**src/rtl/vram_scanout_pkg.sv**
```systemverilog
// Shared constants and types for the VRAM scanout engine:
// default raster timing, image geometry and the reset palette.
package vram_scanout_pkg;

  localparam int DEF_WIDTH    = 128;
  localparam int DEF_HEIGHT   = 128;
  localparam int DEF_SCALE    = 3;
  localparam int DEF_H_ACTIVE = 640;
  localparam int DEF_H_FP     = 16;
  localparam int DEF_H_SYNC   = 96;
  localparam int DEF_H_BP     = 48;
  localparam int DEF_V_ACTIVE = 480;
  localparam int DEF_V_FP     = 10;
  localparam int DEF_V_SYNC   = 2;
  localparam int DEF_V_BP     = 33;
  localparam bit DEF_SYNC_POL = 1'b0;

  localparam int DEF_ADDRESS_WIDTH =
    $clog2((DEF_WIDTH * DEF_HEIGHT + 1) >> 1);

  typedef struct packed {
    logic [7:0] r;
    logic [7:0] g;
    logic [7:0] b;
  } rgb_t;

  // Standard 16-colour VGA set, index 0 first.
  localparam rgb_t DEF_PAL [16] = '{
    24'h000000, 24'h0000AA, 24'h00AA00, 24'h00AAAA,
    24'hAA0000, 24'hAA00AA, 24'hAA5500, 24'hAAAAAA,
    24'h555555, 24'h5555FF, 24'h55FF55, 24'h55FFFF,
    24'hFF5555, 24'hFF55FF, 24'hFFFF55, 24'hFFFFFF
  };

endpackage

```
**src/rtl/vram_scanout_if.sv**
```systemverilog
// VRAM video read port as seen by the scanout engine.
// master: drives o_mev/o_adrv, receives i_qv one clock later.
interface vram_scanout_if #(
  parameter int ADDRESS_WIDTH =
    vram_scanout_pkg::DEF_ADDRESS_WIDTH
);

  logic                     o_mev;
  logic [ADDRESS_WIDTH-1:0] o_adrv;
  logic [7:0]               i_qv;

  modport master (
    output o_mev,
    output o_adrv,
    input  i_qv
  );

  modport slave (
    input  o_mev,
    input  o_adrv,
    output i_qv
  );

endinterface

```
**src/rtl/video_timing_gen.sv**
```systemverilog
// Raster counters plus undelayed (stage-0) de/sync/frame_start.
// Ports: i_clk, i_rst, o_hcnt, o_vcnt, o_de, o_hsync, o_vsync,
// o_frame_start, o_line_end (last clock of line), o_frame_end.
module video_timing_gen
  import vram_scanout_pkg::*;
#(
  parameter int H_ACTIVE = DEF_H_ACTIVE,
  parameter int H_FP     = DEF_H_FP,
  parameter int H_SYNC   = DEF_H_SYNC,
  parameter int H_BP     = DEF_H_BP,
  parameter int V_ACTIVE = DEF_V_ACTIVE,
  parameter int V_FP     = DEF_V_FP,
  parameter int V_SYNC   = DEF_V_SYNC,
  parameter int V_BP     = DEF_V_BP,
  parameter bit SYNC_POL = DEF_SYNC_POL,
  parameter int HW =
    $clog2(H_ACTIVE + H_FP + H_SYNC + H_BP + 1),
  parameter int VW =
    $clog2(V_ACTIVE + V_FP + V_SYNC + V_BP + 1)
)(
  input  logic          i_clk,
  input  logic          i_rst,
  output logic [HW-1:0] o_hcnt,
  output logic [VW-1:0] o_vcnt,
  output logic          o_de,
  output logic          o_hsync,
  output logic          o_vsync,
  output logic          o_frame_start,
  output logic          o_line_end,
  output logic          o_frame_end
);

  localparam int H_TOTAL = H_ACTIVE + H_FP + H_SYNC + H_BP;
  localparam int V_TOTAL = V_ACTIVE + V_FP + V_SYNC + V_BP;

  localparam logic [HW-1:0] H_LAST = HW'(H_TOTAL - 1);
  localparam logic [HW-1:0] H_ACT  = HW'(H_ACTIVE);
  localparam logic [HW-1:0] HS_BEG = HW'(H_ACTIVE + H_FP);
  localparam logic [HW-1:0] HS_END =
    HW'(H_ACTIVE + H_FP + H_SYNC);

  localparam logic [VW-1:0] V_LAST = VW'(V_TOTAL - 1);
  localparam logic [VW-1:0] V_ACT  = VW'(V_ACTIVE);
  localparam logic [VW-1:0] VS_BEG = VW'(V_ACTIVE + V_FP);
  localparam logic [VW-1:0] VS_END =
    VW'(V_ACTIVE + V_FP + V_SYNC);

  logic [HW-1:0] hcnt;
  logic [VW-1:0] vcnt;

  always_ff @(posedge i_clk) begin
    if (i_rst) begin
      hcnt <= '0;
      vcnt <= '0;
    end else if (hcnt == H_LAST) begin
      hcnt <= '0;
      vcnt <= (vcnt == V_LAST) ? '0 : vcnt + 1'b1;
    end else begin
      hcnt <= hcnt + 1'b1;
    end
  end

  logic h_in_sync;
  logic v_in_sync;

  assign h_in_sync = (hcnt >= HS_BEG) && (hcnt < HS_END);
  assign v_in_sync = (vcnt >= VS_BEG) && (vcnt < VS_END);

  assign o_hcnt        = hcnt;
  assign o_vcnt        = vcnt;
  assign o_de          = (hcnt < H_ACT) && (vcnt < V_ACT);
  assign o_hsync       = h_in_sync ? SYNC_POL : ~SYNC_POL;
  assign o_vsync       = v_in_sync ? SYNC_POL : ~SYNC_POL;
  assign o_frame_start = (hcnt == '0) && (vcnt == '0);
  assign o_line_end    = (hcnt == H_LAST);
  assign o_frame_end   = (hcnt == H_LAST) && (vcnt == V_LAST);

endmodule

```
**src/rtl/vram_scanout.sv**
```systemverilog
// 4bpp VRAM scanout: scaled image fetch, palette map, RGB out.
// Ports: i_clk/i_rst, vram (master), palette write port,
// o_de/o_hsync/o_vsync/o_r/o_g/o_b/o_frame_start, 2-clock latency.
module vram_scanout
  import vram_scanout_pkg::*;
#(
  parameter int WIDTH    = DEF_WIDTH,
  parameter int HEIGHT   = DEF_HEIGHT,
  parameter int SCALE    = DEF_SCALE,
  parameter int H_ACTIVE = DEF_H_ACTIVE,
  parameter int H_FP     = DEF_H_FP,
  parameter int H_SYNC   = DEF_H_SYNC,
  parameter int H_BP     = DEF_H_BP,
  parameter int V_ACTIVE = DEF_V_ACTIVE,
  parameter int V_FP     = DEF_V_FP,
  parameter int V_SYNC   = DEF_V_SYNC,
  parameter int V_BP     = DEF_V_BP,
  parameter bit SYNC_POL = DEF_SYNC_POL,
  parameter int ADDRESS_WIDTH =
    $clog2((WIDTH * HEIGHT + 1) >> 1)
)(
  input  logic              i_clk,
  input  logic              i_rst,
  vram_scanout_if.master    vram,
  input  logic              i_pal_we,
  input  logic [3:0]        i_pal_idx,
  input  logic [23:0]       i_pal_data,
  output logic              o_de,
  output logic              o_hsync,
  output logic              o_vsync,
  output logic [7:0]        o_r,
  output logic [7:0]        o_g,
  output logic [7:0]        o_b,
  output logic              o_frame_start
);

  localparam int H_TOTAL = H_ACTIVE + H_FP + H_SYNC + H_BP;
  localparam int V_TOTAL = V_ACTIVE + V_FP + V_SYNC + V_BP;
  localparam int HW = $clog2(H_TOTAL + 1);
  localparam int VW = $clog2(V_TOTAL + 1);
  localparam int AW = ADDRESS_WIDTH;
  // One extra bit: the LSB of the pixel index picks the nibble.
  localparam int IW = AW + 1;
  localparam int SW = $clog2(SCALE + 1);
  localparam int YW = $clog2(HEIGHT + 1);

  localparam logic [SW-1:0] S_LAST    = SW'(SCALE - 1);
  localparam logic [YW-1:0] PY_LAST   = YW'(HEIGHT - 1);
  localparam logic [IW-1:0] LINE_STEP = IW'(WIDTH);
  localparam logic [HW-1:0] WIN_W     = HW'(WIDTH * SCALE);
  localparam logic [VW-1:0] WIN_H     = VW'(HEIGHT * SCALE);

  logic [HW-1:0] hcnt;
  logic [VW-1:0] vcnt;
  logic de0, hs0, vs0, fs0;
  logic line_end, frame_end;

  video_timing_gen #(
    .H_ACTIVE (H_ACTIVE),
    .H_FP     (H_FP),
    .H_SYNC   (H_SYNC),
    .H_BP     (H_BP),
    .V_ACTIVE (V_ACTIVE),
    .V_FP     (V_FP),
    .V_SYNC   (V_SYNC),
    .V_BP     (V_BP),
    .SYNC_POL (SYNC_POL),
    .HW       (HW),
    .VW       (VW)
  ) u_timing (
    .i_clk         (i_clk),
    .i_rst         (i_rst),
    .o_hcnt        (hcnt),
    .o_vcnt        (vcnt),
    .o_de          (de0),
    .o_hsync       (hs0),
    .o_vsync       (vs0),
    .o_frame_start (fs0),
    .o_line_end    (line_end),
    .o_frame_end   (frame_end)
  );

  // Scale sub-counters track hcnt/vcnt so that px = hcnt/SCALE
  // and line_base = (vcnt/SCALE)*WIDTH without any divider.
  logic [SW-1:0] xs;
  logic [SW-1:0] ys;
  logic [HW-1:0] px;
  logic [YW-1:0] py;
  logic [IW-1:0] line_base;

  always_ff @(posedge i_clk) begin
    if (i_rst) begin
      xs        <= '0;
      ys        <= '0;
      px        <= '0;
      py        <= '0;
      line_base <= '0;
    end else if (line_end) begin
      xs <= '0;
      px <= '0;
      if (frame_end) begin
        ys        <= '0;
        py        <= '0;
        line_base <= '0;
      end else if (ys == S_LAST) begin
        ys <= '0;
        // Saturate below the image so line_base stays in range.
        if (py != PY_LAST) begin
          py        <= py + 1'b1;
          line_base <= line_base + LINE_STEP;
        end
      end else begin
        ys <= ys + 1'b1;
      end
    end else if (xs == S_LAST) begin
      xs <= '0;
      px <= px + 1'b1;
    end else begin
      xs <= xs + 1'b1;
    end
  end

  logic          win0;
  logic [IW-1:0] idx;
  logic [AW-1:0] adr_q;

  // px keeps counting past the window; the truncated index is
  // only consumed while win0 is set.
  assign win0 = (hcnt < WIN_W) && (vcnt < WIN_H);
  assign idx  = line_base + IW'(px);

  assign vram.o_mev  = win0 & ~i_rst;
  assign vram.o_adrv = vram.o_mev ? idx[AW:1] : adr_q;

  always_ff @(posedge i_clk) begin
    if (i_rst) begin
      adr_q <= '0;
    end else if (vram.o_mev) begin
      adr_q <= idx[AW:1];
    end
  end

  rgb_t pal [16];

  always_ff @(posedge i_clk) begin
    if (i_rst) begin
      for (int i = 0; i < 16; i++) begin
        pal[i] <= DEF_PAL[i];
      end
    end else if (i_pal_we) begin
      pal[i_pal_idx] <= rgb_t'(i_pal_data);
    end
  end

  // Stage 1: window flag and nibble select wait for i_qv.
  logic win_q;
  logic odd_q;

  always_ff @(posedge i_clk) begin
    if (i_rst) begin
      win_q <= 1'b0;
      odd_q <= 1'b0;
    end else begin
      win_q <= win0;
      odd_q <= idx[0];
    end
  end

  // Stage 2: palette lookup sees pre-write contents this clock.
  logic [3:0] nib;
  rgb_t       rgb_q;

  assign nib = odd_q ? vram.i_qv[7:4] : vram.i_qv[3:0];

  always_ff @(posedge i_clk) begin
    if (i_rst) begin
      rgb_q <= '0;
    end else begin
      rgb_q <= win_q ? pal[nib] : '0;
    end
  end

  // Two-deep delay lines: bit 0 = stage 1, bit 1 = stage 2.
  logic [1:0] de_d;
  logic [1:0] hs_d;
  logic [1:0] vs_d;
  logic [1:0] fs_d;

  always_ff @(posedge i_clk) begin
    if (i_rst) begin
      de_d <= '0;
      hs_d <= {2{~SYNC_POL}};
      vs_d <= {2{~SYNC_POL}};
      fs_d <= '0;
    end else begin
      de_d <= {de_d[0], de0};
      hs_d <= {hs_d[0], hs0};
      vs_d <= {vs_d[0], vs0};
      fs_d <= {fs_d[0], fs0};
    end
  end

  assign o_de          = de_d[1];
  assign o_hsync       = hs_d[1];
  assign o_vsync       = vs_d[1];
  assign o_frame_start = fs_d[1];
  assign o_r           = rgb_q.r;
  assign o_g           = rgb_q.g;
  assign o_b           = rgb_q.b;

endmodule

```
**src/flat_wrapper.sv**
```systemverilog
// flat-port wrapper written by rule: the top's interface ports become plain ports
module vram_scanout_flat import vram_scanout_pkg::*;
#(
  parameter int WIDTH    = DEF_WIDTH,
  parameter int HEIGHT   = DEF_HEIGHT,
  parameter int SCALE    = DEF_SCALE,
  parameter int H_ACTIVE = DEF_H_ACTIVE,
  parameter int H_FP     = DEF_H_FP,
  parameter int H_SYNC   = DEF_H_SYNC,
  parameter int H_BP     = DEF_H_BP,
  parameter int V_ACTIVE = DEF_V_ACTIVE,
  parameter int V_FP     = DEF_V_FP,
  parameter int V_SYNC   = DEF_V_SYNC,
  parameter int V_BP     = DEF_V_BP,
  parameter bit SYNC_POL = DEF_SYNC_POL,
  parameter int ADDRESS_WIDTH =
    $clog2((WIDTH * HEIGHT + 1) >> 1)
)
  (i_clk, i_rst, i_pal_we, i_pal_idx, i_pal_data, o_de, o_hsync, o_vsync, o_r, o_g, o_b, o_frame_start, vram_o_mev, vram_o_adrv, vram_i_qv);
  vram_scanout_if #(.ADDRESS_WIDTH(ADDRESS_WIDTH)) vram_i ();
  input  logic i_clk;
  input  logic i_rst;
  input  logic i_pal_we;
  input  logic [3:0] i_pal_idx;
  input  logic [23:0] i_pal_data;
  output logic o_de;
  output logic o_hsync;
  output logic o_vsync;
  output logic [7:0] o_r;
  output logic [7:0] o_g;
  output logic [7:0] o_b;
  output logic o_frame_start;
  output wire logic [$bits(vram_i.o_mev)-1:0] vram_o_mev;
  output wire logic [$bits(vram_i.o_adrv)-1:0] vram_o_adrv;
  input wire logic [$bits(vram_i.i_qv)-1:0] vram_i_qv;
  assign vram_o_mev = vram_i.o_mev;
  assign vram_o_adrv = vram_i.o_adrv;
  assign vram_i.i_qv = vram_i_qv;
  vram_scanout #(.WIDTH(WIDTH), .HEIGHT(HEIGHT), .SCALE(SCALE), .H_ACTIVE(H_ACTIVE), .H_FP(H_FP), .H_SYNC(H_SYNC), .H_BP(H_BP), .V_ACTIVE(V_ACTIVE), .V_FP(V_FP), .V_SYNC(V_SYNC), .V_BP(V_BP), .SYNC_POL(SYNC_POL), .ADDRESS_WIDTH(ADDRESS_WIDTH)) u_core (.i_clk(i_clk), .i_rst(i_rst), .vram(vram_i), .i_pal_we(i_pal_we), .i_pal_idx(i_pal_idx), .i_pal_data(i_pal_data), .o_de(o_de), .o_hsync(o_hsync), .o_vsync(o_vsync), .o_r(o_r), .o_g(o_g), .o_b(o_b), .o_frame_start(o_frame_start));
endmodule
```
**config.mk**
```make
export PLATFORM = ihp-sg13g2
export DESIGN_NAME = vram_scanout_flat
export DESIGN_NICKNAME = d
export VERILOG_FILES = /design/src/rtl/vram_scanout_pkg.sv /design/src/rtl/vram_scanout_if.sv /design/src/rtl/video_timing_gen.sv /design/src/rtl/vram_scanout.sv /design/src/flat_wrapper.sv
export SDC_FILE = /design/constraint.sdc
export NUM_CORES = 1
export LEC_CHECK = 0
export BUFFER_PORTS_ARGS = -buffer_cell sg13g2_buf_2
export CORE_ASPECT_RATIO = 0.9
export CORE_UTILIZATION = 45
export DETAILED_ROUTE_END_ITERATION = 10
export PLACE_DENSITY = 0.67
export SLEW_MARGIN = 0
export SYNTH_ARGS = -nofsm -noshare
export SYNTH_HDL_FRONTEND = slang
export SYNTH_HIERARCHICAL = 1
export SYNTH_SLANG_ARGS = --single-unit
```
**constraint.sdc**
```tcl
create_clock -name i_clk -period 1.45 [get_ports i_clk]
set_input_delay 0.145 -clock i_clk [delete_from_list [all_inputs] [get_ports i_clk]]
set_output_delay 0.145 -clock i_clk [all_outputs]
set_load 0.02 [all_outputs]
```
# Word level (Yosys, flattened, before mapping)
# Memories as Yosys holds them, arrays and structs flattened. A register that Yosys moved wholly into a read port is not among the register bits.
# Cells that the tools add are included.
dict set report classes {
  add_sub_neg 8
  mul 0
  div 0
  order_cmp 8
  eq_ne 5
  n_shift 0
  mux 21
  bitwise 3
  reduce_logical 15
}
# cell n
set ops {}
lappend ops {{$mux W14} 3}
lappend ops {{$lt A10 B9 Y1 const B} 4}
lappend ops {{$add A10 B1 Y10 const B} 3}
lappend ops {{$mux W24} 1}
lappend ops {{$mux W8} 3}
lappend ops {{$reduce_or A24 Y1} 1}
lappend ops {{$eq A10 B10 Y1 const B} 2}
lappend ops {{$logic_not A10 Y1} 2}
lappend ops {{$lt A10 B10 Y1 const B} 2}
lappend ops {{$add A14 B10 Y14} 1}
lappend ops {{$add A14 B8 Y14 const B} 1}
lappend ops {{$mux W13} 1}
lappend ops {{$ge A10 B10 Y1 const B} 1}
lappend ops {{$ge A10 B9 Y1 const B} 1}
lappend ops {{$mux W10} 1}
lappend ops {{$add A8 B1 Y8 const B} 1}
lappend ops {{$mux W1} 8}
lappend ops {{$mux W4} 2}
lappend ops {{$ne A8 B7 Y1 const B} 1}
lappend ops {{$logic_and A1 B1 Y1} 6}
lappend ops {{$add A2 B1 Y2 const B} 2}
lappend ops {{$eq A2 B2 Y1 const B} 2}
lappend ops {{$mux W2} 2}
lappend ops {{$reduce_bool A2 Y1} 2}
lappend ops {{5 further kinds} 7}
dict set report totals {
  reg_bits 79
  latchBits 0
  ramBits 384
  romBits 0
  memories 1
}
# memory depth width read_ports rd_clocked_by_memory_dff wr line_no
set mem_list {}
lappend mem_list {u_core.pal 16 24 1 1 16 vram_scanout.sv:143} ;# rgb_t pal [16];

# Logic depth before layout (Yosys ltp)
# Gate-level depths: netlist of the first run.
dict set report logic_depth {
  depth_word 5
  ltp_mapped 12
  mapped_depth_nobuf 8
}

# Hierarchy
# Netlist of the first run, hierarchy kept.
# mod n_inst cells_each area_each_um2
set modules_own_cells {}
lappend modules_own_cells {vram_scanout 1 3042 46823.8}
lappend modules_own_cells {video_timing_gen 1 136 2110.1}

# Worst setup path before layout of the first run
# OpenSTA, ideal clock, no wires.
dict set report synth_timing {
  path_kind {reg-to-reg}
  from {register u_core.u_timing.hcnt[1] (netlist: u_core/u_timing/o_hcnt[1])}
  to {register u_core.py[3]}
  arrival_time_ps 1425
  t_required_ps 1323
  setup_slack_ps -102
  path_stages_with_launch 12
  path_buffers 3
  period_less_slack_ps 1552
  path_cell_list {dfrbpq_1 -> nand4_1 -> or4_1 -> inv_2 -> buf_2 -> inv_1 -> nor2_1 -> buf_1 -> and2_1 -> buf_4 -> nand3b_1 -> a21oi_1}
}
dict set report synth_via {
  elab_chain_cells 4
}
# element line_no
set synth_lines {}
lappend synth_lines {{start: declaration} video_timing_gen.sv:48} ;# logic [HW-1:0] hcnt;
lappend synth_lines {{start signal: assignment} video_timing_gen.sv:59} ;# hcnt <= hcnt + 1'b1;
lappend synth_lines {{$eq A10 B10 Y1 *} video_timing_gen.sv:75} ;# assign o_line_end = (hcnt == H_LAST);
lappend synth_lines {{named net u_core.line_end} vram_scanout.sv:56} ;# logic line_end, frame_end;
lappend synth_lines {{$logic_and A1 B1 Y1} video_timing_gen.sv:76} ;# assign o_frame_end = (hcnt == H_LAST) && (vcnt == V_LAST);
lappend synth_lines {{$reduce_bool A2 Y1 (no line)} --}
lappend synth_lines {{$reduce_and A3 Y1 (no line)} --}
lappend synth_lines {{end signal: assignment} vram_scanout.sv:109} ;# py <= py + 1'b1;
lappend synth_lines {{end: declaration} vram_scanout.sv:88} ;# logic [YW-1:0] py;
# The timed path passes the listed nets; every way through them passes the cells marked *.
# A chain may end at the register's enable or synchronous reset.

# Worst setup path after layout of the first run
dict set report layout_timing {
  from {register u_core.odd_q}
  to {register u_core.rgb_q (netlist bit u_core/o_b[3])}
}
dict set report layout_via {
  elab_chain_cells 1
}
# element line_no
set layout_lines {}
lappend layout_lines {{start: declaration} vram_scanout.sv:157} ;# logic odd_q;
lappend layout_lines {{start signal: assignment} vram_scanout.sv:165} ;# odd_q <= idx[0];
lappend layout_lines {{$mux W4} vram_scanout.sv:173} ;# assign nib = odd_q ? vram.i_qv[7:4] : vram.i_qv[3:0];
lappend layout_lines {{end signal: assignment} vram_scanout.sv:179} ;# rgb_q <= win_q ? pal[nib] : '0;
lappend layout_lines {{end: declaration} vram_scanout.sv:171} ;# rgb_t rgb_q;
# No other way between the ends.

==> results of run 1 <==
sequential cells by signal (all words and copies together) (netlist names):
| name | count |
|---|---|
| u_core/ys | 2 |
| u_core/hs_d | 2 |
| u_core/o_r | 8 |
| u_core/u_timing/o_hcnt | 10 |
| u_core/o_g | 8 |
| u_core/de_d | 2 |
| u_core/fs_d | 2 |
| u_core/adr_q | 13 |
| u_core/u_timing/o_vcnt | 10 |
| u_core/o_b | 8 |
| u_core/vs_d | 2 |
| u_core/pal | 384 |
| u_core/win_q | 1 |
| u_core/odd_q | 1 |
| u_core/py | 8 |
| u_core/px | 10 |
| u_core/line_base | 7 |
| u_core/xs | 2 |
critical path: stages, from the launching register on:
cell	delay (ps)
dfrbpq_2	210
buf_8	90
or2_1	110
o21ai_1	200
buf_8	160
buf_2	90
buf_8	70
or2_1	60
a22oi_1	100
nor4_2	190
a21o_1	120
path summary, 6_finish.rpt:
path	endpoint	slack, ps	depth (start not counted)
hold reg to reg	u_core/de_d[1]	260	1
setup reg to reg	u_core/o_b[3]	-80	10
hold / removal	u_core/pal[0][15]	60	3
setup / recovery	u_core/o_b[3]	-80	10
synthesized netlist by cell type (all sizes together) (14+ instances only):
library cell and number:
dfrbpq 480, a21oi 407, o21ai 339, buf 332, nor3 300, nand2b 275
nand2 236, nor2 154, inv 109, nor2b 89, nand3 75, a21o 61
a22oi 59, mux2 45, nand4 38, or2 32, a221oi 25, nand3b 22
nor4 19, and2 18, xnor2 15, xor2 14
cells by family (layout without fill, tap and decap cells):
logic type | count (synthesis) | count (layout) | share of synthesized area
AO/OA/AOI/OAI | 891 | 891 | 0.1749
XOR/XNOR | 29 | 29 | 0.008602
buffers and inverters | 441 | 934 | 0.08432
flip-flops | 480 | 480 | 0.4805
multiplexers | 45 | 45 | 0.01669
other | 2 | 480 | 0.0002966
AND/OR/NAND/NOR | 1290 | 1290 | 0.2347
stage by stage:
| step | power (mW) | TNS [ps] | setup slack [ps] | area, sq um |
|---|---|---|---|---|
| finish | 32.32 | -212.8 | -82.79 | 60660 |
| global route | 33.13 | -2402 | -154.2 | 60660 |
| CTS | 32.25 | -202.4 | -29.01 | 59730 |
| detailed placement | 19.97 | -1527 | -140.1 | 55400 |
| global placement | 19.95 | -1040 | -118.2 | 55400 |
| floorplan | 19.14 | 0 | 26.96 | 52410 |
layer usage:
metal / vias to the layer above / wire length, microns
Metal1: 12750 / -
Metal2: 11360 / 60150
Metal3: 829 / 52360
Metal4: 16 / 6211
Metal5: - / 62
cell type report:
| class | instances | area, sq um |
|---|---|---|
| tie cells | 480 | 3484 |
| clock buffers | 81 | 3674 |
| repair buffers | 744 | 7878 |
| flip-flops and latches | 480 | 23530 |
| inverters | 109 | 609.6 |
| multi-input cells | 2255 | 21480 |
| fillers | 5909 | 46910 |
power breakdown:
| part | internal, mW | switching (mW) | total (mW) |
|---|---|---|---|
| clock | 8.11 | 4.14 | 12.3 |
| combinational | 1.02 | 1.49 | 2.50 |
| sequential | 17.5 | 0.0970 | 17.6 |
| total | 26.6 | 5.72 | 32.3 |
what timing repair did:
| item | in CTS | in global routing |
|---|---|---|
| hold buffers | 11 | 0 |
| setup endpoints to repair | 37 | 63 |
| pin swaps | 17 | 76 |
| endpoints found under the hold margin | 38 | 0 |
| gates resized for setup | 51 | 114 |
| setup buffers | 23 | 49 |
==> metrics.md, run 1 <==
| Metric | Value |
|---|---|
| Worst setup margin | -82.79 ps |
| Commonest non-fill, non-tap cell in the layout | tiehi |
| Most frequent cells in the layout | tiehi, dfrbpq_1, a21oi_1, buf_1, o21ai_1 |
| GR Util All Layers | 0.1136 |
| Root buffer cell | buf_16 |
| Via count | between 20000 and 25000 |
| Share of cells above drive strength 1 | 0.1294 |
| Pin count of the biggest net entering global routing | 17 |
| Netlist cell types | 40 |
| Max-cap violations | 0 |
| Busiest grt layer | Metal2 |
| CP Capture Type | register |
| Die Span X | approximately 380 microns |
| Status | finished, violations left |
| CP Class | reg2reg |
| Post-synthesis cell count | 3178 |
| TritonCTS clock tree | done |
| Clock-pin slew on the worst setup and hold paths | 30 ps |
| Clock skew | 11.33 ps |
| CP Max Fanout | 7 |
| Max-slew violations | 0 |
| Vias in the first global route | between 20000 and 25000 |
| Grt Metal4 use | 0.004103 |
| Crit path time final | between 1500 and 2000 ps |
| Final Net Count | 4186 |
| Area grow syn2layout | 23.96% |
| Worst setup path startpoint | u_core/odd_q |
| Number of core rows | 82 |
| Core footprint | between 100000 and 150000 sq um |
| N_taps | 0 |
| Flops & latches, synth | 480 |
| GRT overflow | 0 |
| # setup viols final | 9 |
| Final hold slack | about 57 ps |
| Metal2 Track Usage GR | 0.2753 |
| Area fraction of the dominant cell type after synthesis | 0.4805 |
| Die footprint | 133100 sq um |
| CTS buffer count | between 70 and 80 |
| Fmax | approximately 650 MHz |
| CP arrival | between 1500 and 2000 ps |
| Pre-antenna DRT Iters | 5 |
| Slew HR | 0.8365 |
| Hold Path Origin | i_pal_data[15] |
| RSZ-0062 raised after global routing | yes |
| Clock sinks | 480 |
| Final HPWL DP | 90850 microns |
| CP Data Required Time | between 1500 and 2000 ps |
| Leak pwr | around 3300 nW |
| H-tree levels | 4 |
| Failing checks | max-fanout violations, negative setup slack |
| GR Layer Usage Metal3 | 0.1840 |
| Synth top area cells | dfrbpq_1, a21oi_1, o21ai_1 |
| Worst setup SP type | register |
| DRT iter0 DRCs | 1625 |
| First-pass GRT wire length | approximately 180000 microns |
| Detailed-route wire length | roughly 120000 microns |
| Number of placed instances, taps included | 3994 |
| Starting density of the core | 0.4549 |
| Fin cells | just over 4000 |
| Final ANT Viol Nets | 0 |
| Worst-Margin Slew | approximately 410 ps |
| YS warnings | 5 |
| Worst r2r src | u_core/odd_q |
| Register area share after synthesis | 0.4805 |
| Cell Pwr Density | around 530 nW/um^2 |
| Layout Utilization | 0.5639 |
| Antenna Cells | 0 |
| I/O pins | 81 |
| Cell taking the most area after synthesis | dfrbpq_1 |
| Synthesized area | between 40000 and 50000 sq um |
| Vias per cell | roughly 6 |
| Die Y | approximately 350 microns |
| Clock buffer depth | 3 |
| Fin crit share | 1.057 |
| Max-fanout violation count | 1 |
| Initial antenna violation count | 1 |
| HP Class | in2reg |
| Ys flop type | dfrbpq_1 |
| Peak supply drop | approximately 16 mV |
| Worst-Skew Late Latency | approximately 330 ps |
| Hold Fails Final Rpt | 0 |
| Syn avg cell area | ~15 sq um |
| # DRC | 0 |
| Port bufs | 80 |
| Final Wtd Congestion | between 0.4 and 0.5 |
| WL/cell | approximately 29 microns |
No activity file was read; power rests on OpenSTA's default activity.
==> inputs of run 2 (changes only) <==
--- a/config.mk
+++ b/config.mk
@@ -9,7 +9,7 @@
 export CORE_ASPECT_RATIO = 0.9
 export CORE_UTILIZATION = 45
 export DETAILED_ROUTE_END_ITERATION = 10
-export PLACE_DENSITY = 0.67
+export PLACE_DENSITY = 0.64
 export SLEW_MARGIN = 0
 export SYNTH_ARGS = -nofsm -noshare
 export SYNTH_HDL_FRONTEND = slang
==> constraint.sdc (replaced) <==
create_clock -name i_clk -period 1.7 [get_ports i_clk]
set_input_delay 0.17 -clock i_clk [delete_from_list [all_inputs] [get_ports i_clk]]
set_output_delay 0.17 -clock i_clk [all_outputs]
set_load 0.02 [all_outputs]
==> run 2 against run 1 <==
  * The flow finishes with violations (max-fanout violations)
  * Worst setup slack gained 130 ps
  * Critical path type unchanged
  * Combinational power is 25% lower
  * Sequential power shrank 15%
  * Die area is the same
  * Register-to-register slack better by 130 ps
  * Non-clock buffer count fell by 155
  * Via count shrank 1.8%
  * Wire length decreased by 1.2%
  * Utilization decreased by 2.6 points
  * Clock-buffer cell count did not move
  * Critical endpoint is now u_core/o_g[6]
==> metrics.md, run 2 (synthesized netlist as in run 1, its figures left out) <==
| Metric | Value |
|---|---|
| Leak pwr | 3399 nW (+3.1%) |
| Max-cap violations | 0 (unchanged) |
| Max-fanout violation count | 1 (unchanged) |
| Share of cells above drive strength 1 | 0.08538 (-0.04405) |
| Vias per cell | 6.137 (+2.1%) |
| Clock-pin slew on the worst setup and hold paths | 30 ps (about the same) |
| WL/cell | 29.37 microns (+2.6%) |
| Failing checks | max-fanout violations |
| Core footprint | 107600 sq um (unchanged) |
| Final Net Count | 4031 (-3.7%) |
| Peak supply drop | 13.28 mV (-16%) |
| Area grow syn2layout | 18.28% |
| CP Class | reg2reg |
| Final Wtd Congestion | 0.4795 (-3.1%) |
| Placed inst area | 53950 sq um (-2.6%) |
| I/O pins | 81 (unchanged) |
| Die footprint | 133100 sq um (unchanged) |
| CP arrival | 1880 ps (+140 ps) |
| HP Class | in2reg |
| H-tree levels | 4 (unchanged) |
| Max reg flops | 384 (unchanged) |
| Commonest non-fill, non-tap cell in the layout | tiehi |
| Final Cell Area | 57880 sq um (-4.6%) |
| Port bufs | 80 (unchanged) |
| Vias in the first global route | 23990 (-1.9%) |
| TritonCTS clock tree | done |
| N_taps | 0 (unchanged) |
| First-pass GRT wire length | 175000 microns (-1.1%) |
| GRT overflow | 0 (unchanged) |
| GR Util All Layers | 0.1133 (-0.0003086) |
| Worst-Margin Slew | 427.7 ps (+17.66 ps) |
| Clock buffer depth | 3 (unchanged) |
| Pre-antenna DRT Iters | 5 (unchanged) |
| Hold Fails Final Rpt | 0 (unchanged) |
| Root buffer cell | buf_16 |
| DRT iter0 DRCs | 1617 (-0.49%) |
| Final ANT Viol Nets | 0 (unchanged) |
| CP Capture Type | register |
| Clock sinks | 480 (unchanged) |
| Starting density of the core | 0.4549 (unchanged) |
| Die Span X | 382.6 microns (unchanged) |
| Via count | 24510 (-1.8%) |
| # setup viols final | 0 (-9) |
| Final HPWL DP | 91270 microns (+0.47%) |
| Pin count of the biggest net entering global routing | 17 (unchanged) |
| Fin cells | 3994 (-3.7%) |
| Worst-Skew Late Latency | 350 ps (+20 ps) |
| Reg with most FFs | u_core/pal |
| Antenna Cells | 0 (unchanged) |
| Most frequent cells in the layout | tiehi, dfrbpq_1, a21oi_1, buf_1, o21ai_1 |
| Fmax | 606.8 MHz (-7.0%) |
| Max-slew violations | 0 (unchanged) |
| Initial antenna violation count | 0 (-1) |
| Status | finished, violations left |
| Die Y | 347.8 microns (unchanged) |
| Fin crit share | 0.9695 (-0.08762) |
| Worst setup SP type | register |
| CP Max Fanout | 7 (unchanged) |
| CP Data Required Time | 1930 ps (+270 ps) |
| Number of core rows | 82 (unchanged) |
| Fillcell total | 6095 (+3.1%) |
| Number of placed instances, taps included | 3896 (-2.5%) |
| CTS buffer count | 77 (unchanged) |
| Clock skew | 25.42 ps (+14.09 ps) |
| Top flop regs | u_core/pal x384, u_core/adr_q x13 |
| Cell Pwr Density | 472.7 nW/um^2 (-11%) |
| # DRC | 0 (unchanged) |
| Detailed-route wire length | 117300 microns (-1.2%) |
| Crit path time final | 1648 ps (+115.3 ps) |
| Slew HR | 0.8294 (-0.007043) |
==> run 2: cell count changes in the layout (fill, tap and decap cells not counted), moves of 10 or more <==
cell,change
buf_8,-53
dfrbpq_1,+10
buf_4,-35
buf_2,-57
dfrbpq_2,-10
==> run 2: worst max-delay path, stage by stage, from the launching register on <==
cell and delay [ps]:
dfrbpq_1 250, buf_8 120, buf_1 130, buf_1 140, nand2_1 110, nor2_1 310, o21ai_1 140, a21oi_1 150
nor4_1 90, a21o_1 120
==> run 2: layout make-up <==
type,instances,area (sq um),share of cell area
Sequential cell,480,23520,0.4063
Multi-Input combinational cell,2255,21310,0.3681
Timing Repair Buffer,589,5293,0.09144
Clock buffer,81,3674,0.06348
Tie cell,480,3484,0.06018
Inverter,109,607.8,0.01050
==> run 2: per-layer routing <==
| metal | global-route usage | up-vias | routed length, microns |
|---|---|---|---|
| Metal4 | 0.002714 | 27 | 5465 |
| Metal5 | 0.0005601 | - | 322 |
| Metal2 | 0.2736 | 11290 | 58820 |
| Metal1 | - | 12420 | - |
| Metal3 | 0.1848 | 777 | 52710 |
==> run 2: worst paths after layout <==
| kind | cells after the start | startpoint | end | slack (ps) |
|---|---|---|---|---|
| setup / recovery | 9 | u_core/odd_q | u_core/o_g[6] | 50 |
| hold / removal | 3 | i_pal_data[13] | u_core/pal[9][13] | 70 |
| setup reg to reg | 9 | u_core/odd_q | u_core/o_g[6] | 50 |
| hold reg to reg | 1 | u_core/fs_d[0] | u_core/fs_d[1] | 260 |
==> run 2: timing repair <==
action	4_1_cts	5_1_grt
gates resized for setup	3	12
endpoints found under the hold margin	18	7
hold buffers	9	1
setup buffers	0	7
setup endpoints to repair	3	39
pin swaps	0	4
==> run 2: through the flow <==
| step | worst slack, ps | util | total power [mW] | setup TNS [ps] | hold slack, ps |
|---|---|---|---|---|---|
| 2_1_floorplan | 148.5 | - | 16.32 | 0 | 246.4 |
| 3_3_place_gp | 21.95 | 0.5014 | 16.90 | 0 | 251.3 |
| 3_5_place_dp | 6.174 | 0.5015 | 16.90 | 0 | 252.2 |
| 4_1_cts | 2.548 | 0.5372 | 27.39 | 0 | 5.079 |
| 5_1_grt | -11.11 | 0.5381 | 28.04 | -18.67 | 0.1546 |
| 6_report | 51.89 | 0.5381 | 27.36 | 0 | 68.75 |
==> run 2: power breakdown <==
| group | switching (mW) | internal, mW |
|---|---|---|
| clock network | 3.59 | 6.92 |
| logic | 1.20 | 0.669 |
| registers | 0.0886 | 14.9 |
